## config.mk

```make
export PLATFORM = ihp-sg13g2
export DESIGN_NAME = calc_control_fsm
export DESIGN_NICKNAME = d
export VERILOG_FILES = /design/src/rtl/calc_control_fsm.sv
export SDC_FILE = /design/constraint.sdc
export NUM_CORES = 1
export LEC_CHECK = 0
export ABC_AREA = 1
export BUFFER_PORTS_ARGS = -buffer_cell sg13g2_buf_2
export CAP_MARGIN = 20
export CORE_UTILIZATION = 30
export DETAILED_ROUTE_END_ITERATION = 8
export GPL_TIMING_DRIVEN = 0
export PLACE_DENSITY = 0.54
export SYNTH_ARGS = -nofsm -noshare
export SYNTH_HDL_FRONTEND = slang
export SYNTH_SLANG_ARGS = --single-unit
```

## constraint.sdc

```tcl
create_clock -name clk -period 2.1 [get_ports clk]
set_clock_uncertainty 0.05 [all_clocks]
set_input_delay 0 -clock clk [delete_from_list [all_inputs] [get_ports clk]]
set_output_delay 0 -clock clk [all_outputs]
set_load 0.02 [all_outputs]
```

## src/rtl/calc_control_fsm.sv

```systemverilog
// Keypad calculator controller: sequences digit entry, operator/equals execution and
// clear through a multi-cycle ALU start/done handshake, with digit limit and error state.
module calc_control_fsm #(
    parameter int OP_W       = 2,
    parameter int OP_ADD     = 0,
    parameter int OP_MUL     = 2,
    parameter int MAX_DIGITS = 8,
    parameter int CNT_W      = 4
) (
    input  logic             clk,
    input  logic             reset_n,
    input  logic             key_valid,
    input  logic [1:0]       key_type,
    output logic             key_ready,
    output logic             key_rej,
    output logic             alu_start,
    input  logic             alu_done,
    input  logic             alu_err,
    output logic [1:0]       alu_mux_sig,
    output logic [OP_W-1:0]  op_input,
    output logic             op_mux_sig,
    output logic             display_mux_sig,
    output logic [3:0]       we,
    output logic [2:0]       clr,
    output logic [CNT_W-1:0] digit_count,
    output logic             err
);

    typedef enum logic [3:0] {
        IDLE, D_MUL, D_MUL_W, D_ADD, D_ADD_W, D_SHOW,
        O_EXEC, O_WAIT, O_SHOW, EQ, CLEAR, ERROR
    } state_t;

    localparam logic [1:0] KEY_DIGIT = 2'b00;
    localparam logic [1:0] KEY_EQ    = 2'b10;
    localparam logic [1:0] KEY_CLEAR = 2'b11;

    localparam logic [OP_W-1:0]  OP_MUL_V = OP_W'(OP_MUL);
    localparam logic [OP_W-1:0]  OP_ADD_V = OP_W'(OP_ADD);
    localparam logic [CNT_W-1:0] MAX_CNT  = CNT_W'(MAX_DIGITS);

    state_t     state, next_state;
    logic [1:0] last_key;
    logic       count_inc, count_clr;
    logic       count_full;

    assign key_ready  = (state == IDLE) || (state == ERROR);
    assign count_full = (digit_count >= MAX_CNT);

    always_ff @(posedge clk or negedge reset_n) begin
        if (!reset_n) begin
            state <= IDLE;
        end else begin
            state <= next_state;
        end
    end

    // last_key steers O_SHOW into EQ; digit_count only grows while below the limit
    always_ff @(posedge clk or negedge reset_n) begin
        if (!reset_n) begin
            last_key    <= 2'b00;
            digit_count <= '0;
        end else begin
            if (key_valid && key_ready) begin
                last_key <= key_type;
            end
            if (count_clr) begin
                digit_count <= '0;
            end else if (count_inc) begin
                digit_count <= digit_count + CNT_W'(1);
            end
        end
    end

    always_comb begin
        next_state      = state;
        key_rej         = 1'b0;
        alu_start       = 1'b0;
        alu_mux_sig     = 2'b00;
        op_input        = '0;
        op_mux_sig      = 1'b0;
        display_mux_sig = 1'b0;
        we              = 4'b0000;
        clr             = 3'b000;
        err             = 1'b0;
        count_inc       = 1'b0;
        count_clr       = 1'b0;

        case (state)
            IDLE: begin
                if (key_valid) begin
                    case (key_type)
                        KEY_DIGIT: begin
                            if (!count_full) begin
                                next_state = D_MUL;
                                count_inc  = 1'b1;
                            end else begin
                                key_rej = 1'b1;
                            end
                        end
                        KEY_CLEAR: next_state = CLEAR;
                        default:   next_state = O_EXEC;
                    endcase
                end
            end
            D_MUL: begin
                alu_start   = 1'b1;
                alu_mux_sig = 2'b10;
                op_input    = OP_MUL_V;
                next_state  = D_MUL_W;
            end
            // Result is written on the same edge that done is seen
            D_MUL_W: begin
                alu_mux_sig = 2'b10;
                op_input    = OP_MUL_V;
                if (alu_done) begin
                    if (alu_err) begin
                        next_state = ERROR;
                    end else begin
                        we[0]      = 1'b1;
                        next_state = D_ADD;
                    end
                end
            end
            D_ADD: begin
                alu_start   = 1'b1;
                alu_mux_sig = 2'b01;
                op_input    = OP_ADD_V;
                next_state  = D_ADD_W;
            end
            D_ADD_W: begin
                alu_mux_sig = 2'b01;
                op_input    = OP_ADD_V;
                if (alu_done) begin
                    if (alu_err) begin
                        next_state = ERROR;
                    end else begin
                        we[0]      = 1'b1;
                        next_state = D_SHOW;
                    end
                end
            end
            D_SHOW: begin
                we[2]      = 1'b1;
                next_state = IDLE;
            end
            O_EXEC: begin
                alu_start  = 1'b1;
                op_mux_sig = 1'b1;
                next_state = O_WAIT;
            end
            O_WAIT: begin
                op_mux_sig = 1'b1;
                if (alu_done) begin
                    if (alu_err) begin
                        next_state = ERROR;
                    end else begin
                        we[1]      = 1'b1;
                        we[3]      = 1'b1;
                        next_state = O_SHOW;
                    end
                end
            end
            O_SHOW: begin
                display_mux_sig = 1'b1;
                we[2]           = 1'b1;
                clr[0]          = 1'b1;
                count_clr       = 1'b1;
                next_state      = (last_key == KEY_EQ) ? EQ : IDLE;
            end
            EQ: begin
                clr[1]     = 1'b1;
                next_state = IDLE;
            end
            CLEAR: begin
                clr        = 3'b111;
                count_clr  = 1'b1;
                next_state = IDLE;
            end
            ERROR: begin
                err = 1'b1;
                if (key_valid) begin
                    if (key_type == KEY_CLEAR) begin
                        next_state = CLEAR;
                    end else begin
                        key_rej = 1'b1;
                    end
                end
            end
            default: next_state = IDLE;
        endcase
    end

endmodule

```

==> reports/metrics.yaml, run 1 <==
floorplan:
  core_um2: 4768
  tapCellCount: 0
  rows: 18
  die_w_um: 105.6
  dieArea_um2: 11150
  start_util_pct: 31.35
  die_h_um: 105.6
  io_pins: 28
placed_design:
  dp_hpwl_mm: 2.722
  preCtsSetupSlack_ns: 0.9871
  place_congestion: 0.4735
  io_buffers: 26
worst_setup_path:
  worstPathMaxFanout: 4
  crit_path_end_kind: "primary output"
  crit_family: "simple AND/OR/NAND/NOR gates"
  cp.arrival_ns: 1.10
  slowest_stage: "dfrbpq_1"
  start_kind: "flip-flop"
  crit_required_ns: 2.05
  crit_type: "flip-flop to primary output"
  path_cells: "inv_2 -> nor2_1 -> nand2_1 -> nor3_1 -> buf_1 -> buf_2"
  path_buf_inv: 3
  cpPeakStageDelay_ns: 0.23
synthesis:
  ys_warn_count: 1
  ys_ff_latch: 10
  synth.most_common_cell: "nand2_1"
  synth.largest_area_cell: "dfrbpq_1"
  synthDistinctLibCells: 21
  yosysTopAreaCellShare_pct: 32.77
  postSynthCellCount: 135
  synth_common_cells: "nand2_1 (37), nor2_1 (25), inv_1 (16)"
  synth-main-ff-cell: "dfrbpq_1"
  synth_seq_area_share_pct: 32.77
  syn_area_um2: 1495
  synth_fp_nets: 142
  avgSynthCellArea_um2: 11.07
  synthTopCellsByArea: "dfrbpq_1 (33%), nand2_1 (18%), nor2_1 (12%), nand3_1 (6.7%), inv_1 (5.8%)"
grt:
  use_metal2_pct: 10.58
  grt_pass1_vias: 884
  track_usage_pct: 4.150
  antenna_found_initial: 0
  busiest_layer: "Metal2"
  grt.overflow.total: 0
  grt_max_degree: 9
  grt_use_metal3_pct: 6.523
  grtUsagemetal4_pct: 0
  grt_first_pass_wirelength_mm: 5.205
timing:
  finalHoldViolations: 0
  finalCriticalPeriod_ns: 1.150
  tns_ns: 0
  hold-worst-slack_ns: 0.08683
  fin_ws_ns: 0.9502
  fmaxAchievable_mhz: 869.7
  drv_fanout: 0
  finalSetupViolCount: 0
  max_slew_margin_pct: 90.62
  finalMaxSlewViolations: 0
  rsz0062_at_grt: "no"
  tightest_slew_ns: 0.2352
  period_share_pct: 54.75
run:
  max-cap-violations: 0
detailed_routing:
  vias_per_cell: 5.077
  metal2_length_mm: 1.783
  drc: 0
  post_drt_wl_per_cell_um: 18.84
  drt_pass1_iterations: 4
  metal4WireLength_um: 39
  drt_iter0_drc: 30
  drt-total-wl_mm: 3.165
  num_vias: 853
  dr_wl_metal3_mm: 1.342
  drtAntennaViolNets: 0
clock_network:
  cts_tree: "done"
  cts_buffers: 3
  path_clk_slew_ns: 0.04
  insertion_delay_ns: 0.16
  cts_buffer_depth: 2
  cts_setup_buffers: 0
  clock-sinks: 10
  ctsRootBufferMaster: "buf_4"
  htreeDepth: 1
cells_and_area:
  syn_to_final_growth_pct: 22.45
  multiInputGateArea_um2: 867.3
  drive_gt1_share_pct: 23.81
  final_nets: 177
  regArea_um2: 489.9
  fill_cells: 355
  antenna_cells: 0
min_path:
  hold_class: "primary input to flip-flop"
status:
  status: "completed"
power:
  leakagePower_nw: 182.4
  p_per_area_nw_per_um2: 553.3
  irDropWorstVdd_mv: 4.245
-- state kept, by name, summed over array words and instances (netlist names) --
signal / cells
digit_count: 4
last_key: 2
state: 4
-- layout by cell type (no fill, tap or decap) --
cell,Yosys,routed
inv_2,2,2
buf_1,4,5
xor2_1,1,1
a21o_1,1,1
dfrbpq_1,10,10
mux2_1,2,2
or2_1,1,1
nor2_2,4,4
buf_2,0,26
inv_1,16,16
nor3_1,3,3
nor2_1,25,25
a21oi_1,3,3
nand2_1,37,37
nand2_2,4,4
nand3_1,11,11
nor3_2,1,1
o21ai_1,4,4
dlygate4sd3_1,0,3
buf_4,0,3
tielo,1,1
nand2b_1,1,1
nor2b_1,3,3
xnor2_1,1,1
-- per-layer routing --
metal / vias up / part of all wire, %
Metal5: - / 0
Metal4: 0 / 1.2
Metal3: 8 / 42
Metal2: 360 / 56
Metal1: 485 / -
-- where the power goes --
group	total (mW)	switching, mW	internal [mW]
combinational	0.514	0.318	0.196
sequential	0.408	0.0474	0.360
clock	0.0909	0.0385	0.0523
total	1.01	0.404	0.609
-- what timing repair did --
action,4_1_cts,5_1_grt
resized for setup,0,0
hold buffers,3,0
endpoints found under the hold margin,4,0
-- final cells by class --
| type | instances | share of cell area [%] |
|---|---|---|
| multi-input combinational | 102 | 47.37 |
| sequential | 10 | 26.76 |
| timing repair buffer | 30 | 15.96 |
| inverter | 18 | 5.550 |
| clock buffer | 3 | 2.379 |
| buffer | 4 | 1.586 |
| tie | 1 | 0.3964 |
-- metrics by stage --
step / std cells / utilization [%] / power [mW] / instance area, um^2
2_1_floorplan: 135 / - / 0.7607 / 1495
3_3_place_gp: 161 / 36.30 / 0.9227 / 1731
3_5_place_dp: 162 / 36.45 / 0.9256 / 1738
4_1_cts: 168 / 38.39 / 1.021 / 1831
5_1_grt: 168 / 38.39 / 1.101 / 1831
6_report: 168 / 38.39 / 1.013 / 1831
-- tightest hold or removal path: cells and delay by family --
| family | cells | cell delay (ns) |
|---|---|---|
| AO/OA/AOI/OAI | 1 | 0.05 |
| buffers and inverters | 1 | 0.08 |
| AND/OR/NAND/NOR | 3 | 0.14 |
-- kinds of logic after synthesis --
kind of cell           count (synthesis)  share of synthesized area (%)
AO/OA/AOI/OAI                          8                          5.097
flip-flops                            10                          32.77
buffers and inverters                 22                          8.738
multiplexers                           2                          2.427
AND/OR/NAND/NOR                       90                          48.54
other                                  1                         0.4854
XOR/XNOR                               2                          1.942
-- worst paths after layout --
path                       slack [ns]                    start                    endpoint  depth (start not counted)
hold / removal                   0.09                key_valid        state[2]$_DFFE_PN0P_                          5
setup reg to reg                 0.96     state[3]$_DFFE_PN0P_  digit_count[3]$_DFFE_PN0P_                          7
hold reg to reg                  0.27  last_key[0]$_DFFE_PN0P_     last_key[0]$_DFFE_PN0P_                          1
min in group asynchronous        0.34                  reset_n        state[1]$_DFFE_PN0P_                          2
max in group asynchronous        1.37                  reset_n        state[0]$_DFFE_PN0P_                          3
setup / recovery                 0.95     state[2]$_DFFE_PN0P_                       we[3]                          6
Note: power is estimated with default switching activity, not from simulation.
==> run 2: changes to the inputs <==
clock period = 1.1 ns   (was 2.1 ns; I/O delays follow)
==> reports/metrics.yaml, run 2 (synthesis results as in run 1) <==
status:
  status: "completed"  # unchanged
worst_setup_path:
  crit_path_end_kind: "flip-flop"  # was primary output
  cp.arrival_ns: 1.04  # was 1.10 ns
  r2r_slack_ns: 0.06  # was 0.96 ns
  worstPathMaxFanout: 6  # was 4
  r2r_cells: 8  # was 7
  regToRegEndpoint: "digit_count[0]$_DFFE_PN0P_"  # was digit_count[3]$_DFFE_PN0P_
  start_kind: "flip-flop"  # unchanged
  crit_type: "flip-flop to flip-flop"  # was flip-flop to primary output
  crit_required_ns: 1.10  # was 2.05 ns
  r2r_start: "state[3]$_DFFE_PN0P_"  # unchanged
power:
  clkPwrFrac_pct: 8.3  # was 9.0%
  irDropWorstVdd_mv: 8.066  # was 4.245 mV
  power_frac_comb_pct: 54.0  # was 50.8%
  switching_share_pct: 40.15  # was 39.90%
  seq_power_share_pct: 37.7  # was 40.2%
  p_sw_mw: 0.8463  # was 0.4042 mW
  p_int_mw: 1.261  # was 0.6086 mW
  leakagePower_nw: 173.1  # was 182.4 nW
  p_per_area_nw_per_um2: 1036  # was 553.3 nW/um^2
min_path:
  min_from: "key_valid"  # unchanged
  hold-path-endpoint: "last_key[0]$_DFFE_PN0P_"  # was state[2]$_DFFE_PN0P_
  hold_class: "primary input to flip-flop"  # unchanged
  holdPathStages: 3  # was 5
grt:
  grt_max_degree: 9  # unchanged
  grt_first_pass_wirelength_mm: 5.284  # was 5.205 mm
  antenna_found_initial: 0  # unchanged
  grt.overflow.total: 0  # unchanged
  track_usage_pct: 4.197  # was 4.150%
  grt_pass1_vias: 895  # was 884
cells_and_area:
  syn_to_final_growth_pct: 36.04  # was 22.45%
  mostFrequentLayoutCells: "nand2_1 (30), buf_2 (26), buf_1 (23), nor2_1 (20), inv_1 (14)"  # was nand2_1 (37), buf_2 (26), nor2_1 (25), inv_1 (16), nand3_1 (11)
  final_common_cell: "nand2_1"  # unchanged
  final_nets: 196  # was 177
  drive_gt1_share_pct: 31.55  # was 23.81%
  largestRegisters: "digit_count (4), state (4), last_key (2)"  # unchanged
  fin_cells: 187  # was 168
  antenna_cells: 0  # unchanged
timing:
  fmaxAchievable_mhz: 961.4
  finalSetupViolCount: 0  # unchanged
  rsz0062_at_grt: "yes"  # was no
  finalMaxSlewViolations: 0  # unchanged
  finalCriticalPeriod_ns: 1.040
  fin_ws_ns: 0.05981  # was 0.9502 ns
  hold-worst-slack_ns: 0.07458  # was 0.08683 ns
  period_share_pct: 94.56
  finalHoldViolations: 0  # unchanged
  max_slew_margin_pct: 90.58  # was 90.62%
  tightest_slew_ns: 0.2363  # was 0.2352 ns
  drv_fanout: 0  # unchanged
detailed_routing:
  num_vias: 933  # was 853
  post_drt_wl_per_cell_um: 18.45  # was 18.84 um
  drc: 0  # unchanged
  drt_iter0_drc: 42  # was 30
  metal2_length_mm: 2.019  # was 1.783 mm
  vias_per_cell: 4.989  # was 5.077
  drt_pass1_iterations: 4  # unchanged
  drt-total-wl_mm: 3.450  # was 3.165 mm
  metal4WireLength_um: 43  # was 39 um
  drtAntennaViolNets: 0  # unchanged
  dr_wl_metal3_mm: 1.386  # was 1.342 mm
run:
  max-cap-violations: 0  # unchanged
placed_design:
  placed_cells: 162  # unchanged
  dp_hpwl_mm: 2.722  # unchanged
  preCtsSetupSlack_ns: -0.01291  # was 0.9871 ns
  place_congestion: 0.4735  # unchanged
  io_buffers: 26  # unchanged
floorplan:
  core_um2: 4768  # unchanged
  dieArea_um2: 11150  # unchanged
  die_h_um: 105.6  # unchanged
  io_pins: 28  # unchanged
  tapCellCount: 0  # unchanged
  die_w_um: 105.6  # unchanged
  start_util_pct: 31.35  # unchanged
  rows: 18  # unchanged
clock_network:
  cts_buffers: 3  # unchanged
  path_clk_slew_ns: 0.04  # about the same
  ctsRootBufferMaster: "buf_4"  # unchanged
  cts_tree: "done"  # unchanged
  clock-sinks: 10  # unchanged
  cts_buffer_depth: 2  # unchanged
  insertion_delay_ns: 0.16  # about the same
  htreeDepth: 1  # unchanged
run 2: layer usage:
metal | GRT usage (%) | share of wire (%) | up-vias
Metal1 | - | - | 527
Metal3 | 6.523 | 40 | 20
Metal2 | 10.80 | 59 | 386
Metal4 | 0 | 1.2 | 0
Metal5 | 0 | 0 | -
run 2: worst max path at each step:
stage / startpoint / end / slack (ns) / cells after the start
5_1_grt: state[1]$_DFFE_PN0P_ / digit_count[3]$_DFFE_PN0P_ / -0.05 / 8
2_1_floorplan: state[0]$_DFFE_PN0P_ / last_key[1]$_DFFE_PN0P_ / 0.11 / 6
4_1_cts: state[3]$_DFFE_PN0P_ / digit_count[3]$_DFFE_PN0P_ / 0.002 / 8
3_5_place_dp: state[0]$_DFFE_PN0P_ / digit_count[2]$_DFFE_PN0P_ / -0.01 / 7
6_report: state[3]$_DFFE_PN0P_ / digit_count[0]$_DFFE_PN0P_ / 0.06 / 8
3_3_place_gp: state[0]$_DFFE_PN0P_ / digit_count[3]$_DFFE_PN0P_ / -0.005 / 7
run 2: power groups by stage:
stage / combinational, mW / clock (mW) / sequential (mW)
5_1_grt: 1.28 / 0.196 / 0.812
2_1_floorplan: 0.673 / 0 / 0.779
6_report: 1.14 / 0.174 / 0.795
4_1_cts: 1.01 / 0.178 / 0.791
3_5_place_dp: 0.982 / 0 / 0.785
3_3_place_gp: 0.978 / 0 / 0.784
run 2: area by class of cell:
| class | instances | area, um^2 |
|---|---|---|
| fillers | 345 | 2734 |
| plain buffers | 4 | 29.03 |
| repair buffers | 49 | 437.3 |
| flip-flops and latches | 10 | 497.1 |
| clock buffers | 3 | 43.55 |
| tie cells | 1 | 7.258 |
| multi-input cells | 102 | 910.8 |
| inverters | 18 | 108.9 |
run 2: per-stage QoR:
stage	utilization, %	total power, mW	TNS (ns)	area (um^2)
after CTS	39.16	1.979	0	1867
final	42.66	2.108	0	2034
after detailed placement	36.45	1.767	-0.03065	1738
after global routing	42.66	2.284	-0.1793	2034
after floorplan	-	1.452	0	1495
after global placement	36.30	1.762	-0.01537	1731
run 2: critical path: stages (launching register included):
cell      delay, ns
dfrbpq_2       0.21
nor2_2         0.10
nand2_2        0.12
nor2_2         0.09
nand3_1        0.08
buf_4          0.10
buf_1          0.07
nor2b_1        0.07
nor3_2         0.04
run 2: timing repair:
item,in CTS,in global routing
hold buffers,3,0
pin swaps,0,7
setup buffers,1,18
setup endpoints to repair,12,13
hold endpoints to repair,4,0
gates resized for setup,7,12
==> run 3: changes to the inputs <==
BUFFER_PORTS_ARGS = -buffer_cell sg13g2_buf_1   (was -buffer_cell sg13g2_buf_2)
CORE_MARGIN = 22   (was not set)
==> reports/metrics.yaml, run 3 (synthesis results as in run 1) <==
cells_and_area:
  final_nets: 188  # was 196
  mostFrequentLayoutCells: "buf_1 (40), nand2_1 (30), nor2_1 (20), inv_1 (15)"  # was nand2_1 (30), buf_2 (26), buf_1 (23), nor2_1 (20), inv_1 (14)
  final_common_cell: "buf_1"  # was nand2_1
  fin_cells: 179  # was 187
  post-route-util_pct: 40.30  # was 42.66%
  syn_to_final_growth_pct: 28.52  # was 36.04%
  antenna_cells: 0  # unchanged
  fill_cells: 332  # was 345
  drive_gt1_share_pct: 18.99  # was 31.55%
  largestRegisters: "digit_count (4), state (4), last_key (2)"  # unchanged
detailed_routing:
  drc: 0  # unchanged
  drt_iter0_drc: 68  # was 42
  num_vias: 902  # was 933
  drt-total-wl_mm: 3.447  # was 3.450 mm
  vias_per_cell: 5.039  # was 4.989
  post_drt_wl_per_cell_um: 19.26  # was 18.45 um
  drt_pass1_iterations: 4  # unchanged
  drtAntennaViolNets: 0  # unchanged
placed_design:
  dp_hpwl_mm: 2.830  # was 2.722 mm
  place_congestion: 0.4908  # was 0.4735
  io_buffers: 26  # unchanged
  placed_cells: 162  # unchanged
  preCtsSetupSlack_ns: 0.0007722  # was -0.01291 ns
grt:
  grt_max_degree: 9  # unchanged
  track_usage_pct: 3.671  # was 4.197%
  antenna_found_initial: 0  # unchanged
  grt.overflow.total: 0  # unchanged
  grt_pass1_vias: 888  # was 895
  grt_first_pass_wirelength_mm: 5.256  # was 5.284 mm
timing:
  period_share_pct: 95.22  # was 94.56%
  finalHoldViolations: 0  # unchanged
  tightest_slew_ns: 0.2236  # was 0.2363 ns
  drv_fanout: 0  # unchanged
  rsz0062_at_grt: "yes"  # unchanged
  finalCriticalPeriod_ns: 1.047  # was 1.040 ns
  finalSetupViolCount: 0  # unchanged
  fmaxAchievable_mhz: 954.8  # was 961.4 MHz
  finalMaxSlewViolations: 0  # unchanged
  max_slew_margin_pct: 91.08  # was 90.58%
  fin_ws_ns: 0.05263  # was 0.05981 ns
power:
  p_per_area_nw_per_um2: 1058  # was 1036 nW/um^2
  irDropWorstVdd_mv: 8.797  # was 8.066 mV
  finalPower_mw: 2.032  # was 2.108 mW
  leakagePower_nw: 181.9  # was 173.1 nW
clock_network:
  path_clk_slew_ns: 0.04  # about the same
  clock-sinks: 10  # unchanged
  cts_tree: "done"  # unchanged
  insertion_delay_ns: 0.16  # about the same
  cts_buffer_depth: 2  # unchanged
  cts_buffers: 3  # unchanged
  htreeDepth: 1  # unchanged
  ctsRootBufferMaster: "buf_4"  # unchanged
worst_setup_path:
  r2r_cells: 8  # unchanged
  path_cells: "dlygate4sd3_1 -> buf_1 -> nor2_2 -> nand2_1 -> nor2_1 -> inv_1 -> nand2_1 -> nor2_1 -> nand2_2 -> nand2_1 -> nand2_1"  # was nor2_2 -> nand2_2 -> nor2_2 -> nand3_1 -> buf_4 -> buf_1 -> nor2b_1 -> nor3_2
  cpMostUsedCell: "nand2_1"  # was nor2_2
  start_kind: "primary input"  # was flip-flop
  cpPeakStageDelay_ns: 0.35  # was 0.21 ns
  crit_family: "simple AND/OR/NAND/NOR gates"  # unchanged
  cp.arrival_ns: 1.04  # about the same
  worstPathMaxFanout: 4  # was 6
  crit_type: "primary input to flip-flop"  # was flip-flop to flip-flop
  crit_path_end_kind: "flip-flop"  # unchanged
  slowest_stage: "dlygate4sd3_1"  # was dfrbpq_2
  regToRegEndpoint: "digit_count[3]$_DFFE_PN0P_"  # was digit_count[0]$_DFFE_PN0P_
  r2r_start: "state[3]$_DFFE_PN0P_"  # unchanged
  crit_required_ns: 1.10  # about the same
  r2r_slack_ns: 0.06  # about the same
  path_buf_inv: 3  # was 2
floorplan:
  core_um2: 4768  # unchanged
  start_util_pct: 31.35  # unchanged
  rows: 18  # unchanged
  io_pins: 28  # unchanged
  tapCellCount: 0  # unchanged
  dieArea_um2: 13130  # was 11150 um^2
  die_h_um: 114.6  # was 105.6 um
  die_w_um: 114.6  # was 105.6 um
min_path:
  hold_class: "primary input to async pin"  # was primary input to flip-flop
run:
  max-cap-violations: 0  # unchanged
status:
  status: "completed"  # unchanged
==> run 3: worst max path at each step <==
stage / start / to / slack (ns) / cells after the start
CTS: state[0]$_DFFE_PN0P_ / key_rej / 0.006 / 7
detailed placement: state[0]$_DFFE_PN0P_ / digit_count[3]$_DFFE_PN0P_ / 0.0008 / 7
floorplan: state[0]$_DFFE_PN0P_ / last_key[1]$_DFFE_PN0P_ / 0.11 / 6
finish: key_type[0] / state[1]$_DFFE_PN0P_ / 0.05 / 11
global placement: state[0]$_DFFE_PN0P_ / digit_count[3]$_DFFE_PN0P_ / -0.006 / 7
global route: state[0]$_DFFE_PN0P_ / digit_count[3]$_DFFE_PN0P_ / -0.03 / 8
==> run 3: worst register-to-register path, stage delays in order, from the launching register on <==
cell      delay [ns]
dfrbpq_2        0.22
nor2_2          0.10
nand2_2         0.11
nor2_2          0.09
nand3_1         0.08
buf_4           0.10
inv_4           0.03
nand3_1         0.07
o21ai_1         0.06
==> run 3: layer usage <==
| metal | routed length (um) | global-route usage [%] | vias to the layer above |
|---|---|---|---|
| Metal1 | - | - | 510 |
| Metal4 | 41 | 0 | 0 |
| Metal3 | 1322 | 5.232 | 12 |
| Metal5 | 0 | 0 | - |
| Metal2 | 2083 | 10.11 | 380 |
==> run 3: repair_timing <==
item,in CTS,in global routing
pin swaps,0,6
hold buffers,2,0
resized for setup,10,10
setup endpoints to repair,10,12
hold endpoints to repair,2,0
setup buffers,1,11
==> run 3: power by group <==
part | switching (mW) | total, mW | internal [mW]
Clock | 0.0717 | 0.172 | 0.0998
Combinational | 0.671 | 1.06 | 0.394
Sequential | 0.0965 | 0.796 | 0.700
Total | 0.839 | 2.03 | 1.19
==> run 3: layout make-up <==
| type | instances | area [um^2] | share of cell area (%) |
|---|---|---|---|
| Clock buffer | 3 | 43.55 | 2.266 |
| Inverter | 18 | 107.1 | 5.571 |
| Buffer | 4 | 29.03 | 1.511 |
| Multi-Input combinational cell | 102 | 910.8 | 47.40 |
| Tie cell | 1 | 7.258 | 0.3777 |
| Sequential cell | 10 | 497.1 | 25.87 |
| Timing Repair Buffer | 41 | 326.6 | 17.00 |
==> run 3: metrics by stage <==
stage | hold slack [ns] | area (um^2) | TNS, ns
floorplan | 0.01034 | 1495 | 0
global placement | 0.1655 | 1684 | -0.007369
detailed placement | 0.1688 | 1691 | 0
CTS | 0.0006168 | 1811 | 0
global route | 0.01056 | 1921 | -0.1116
finish | 0.001539 | 1921 | 0
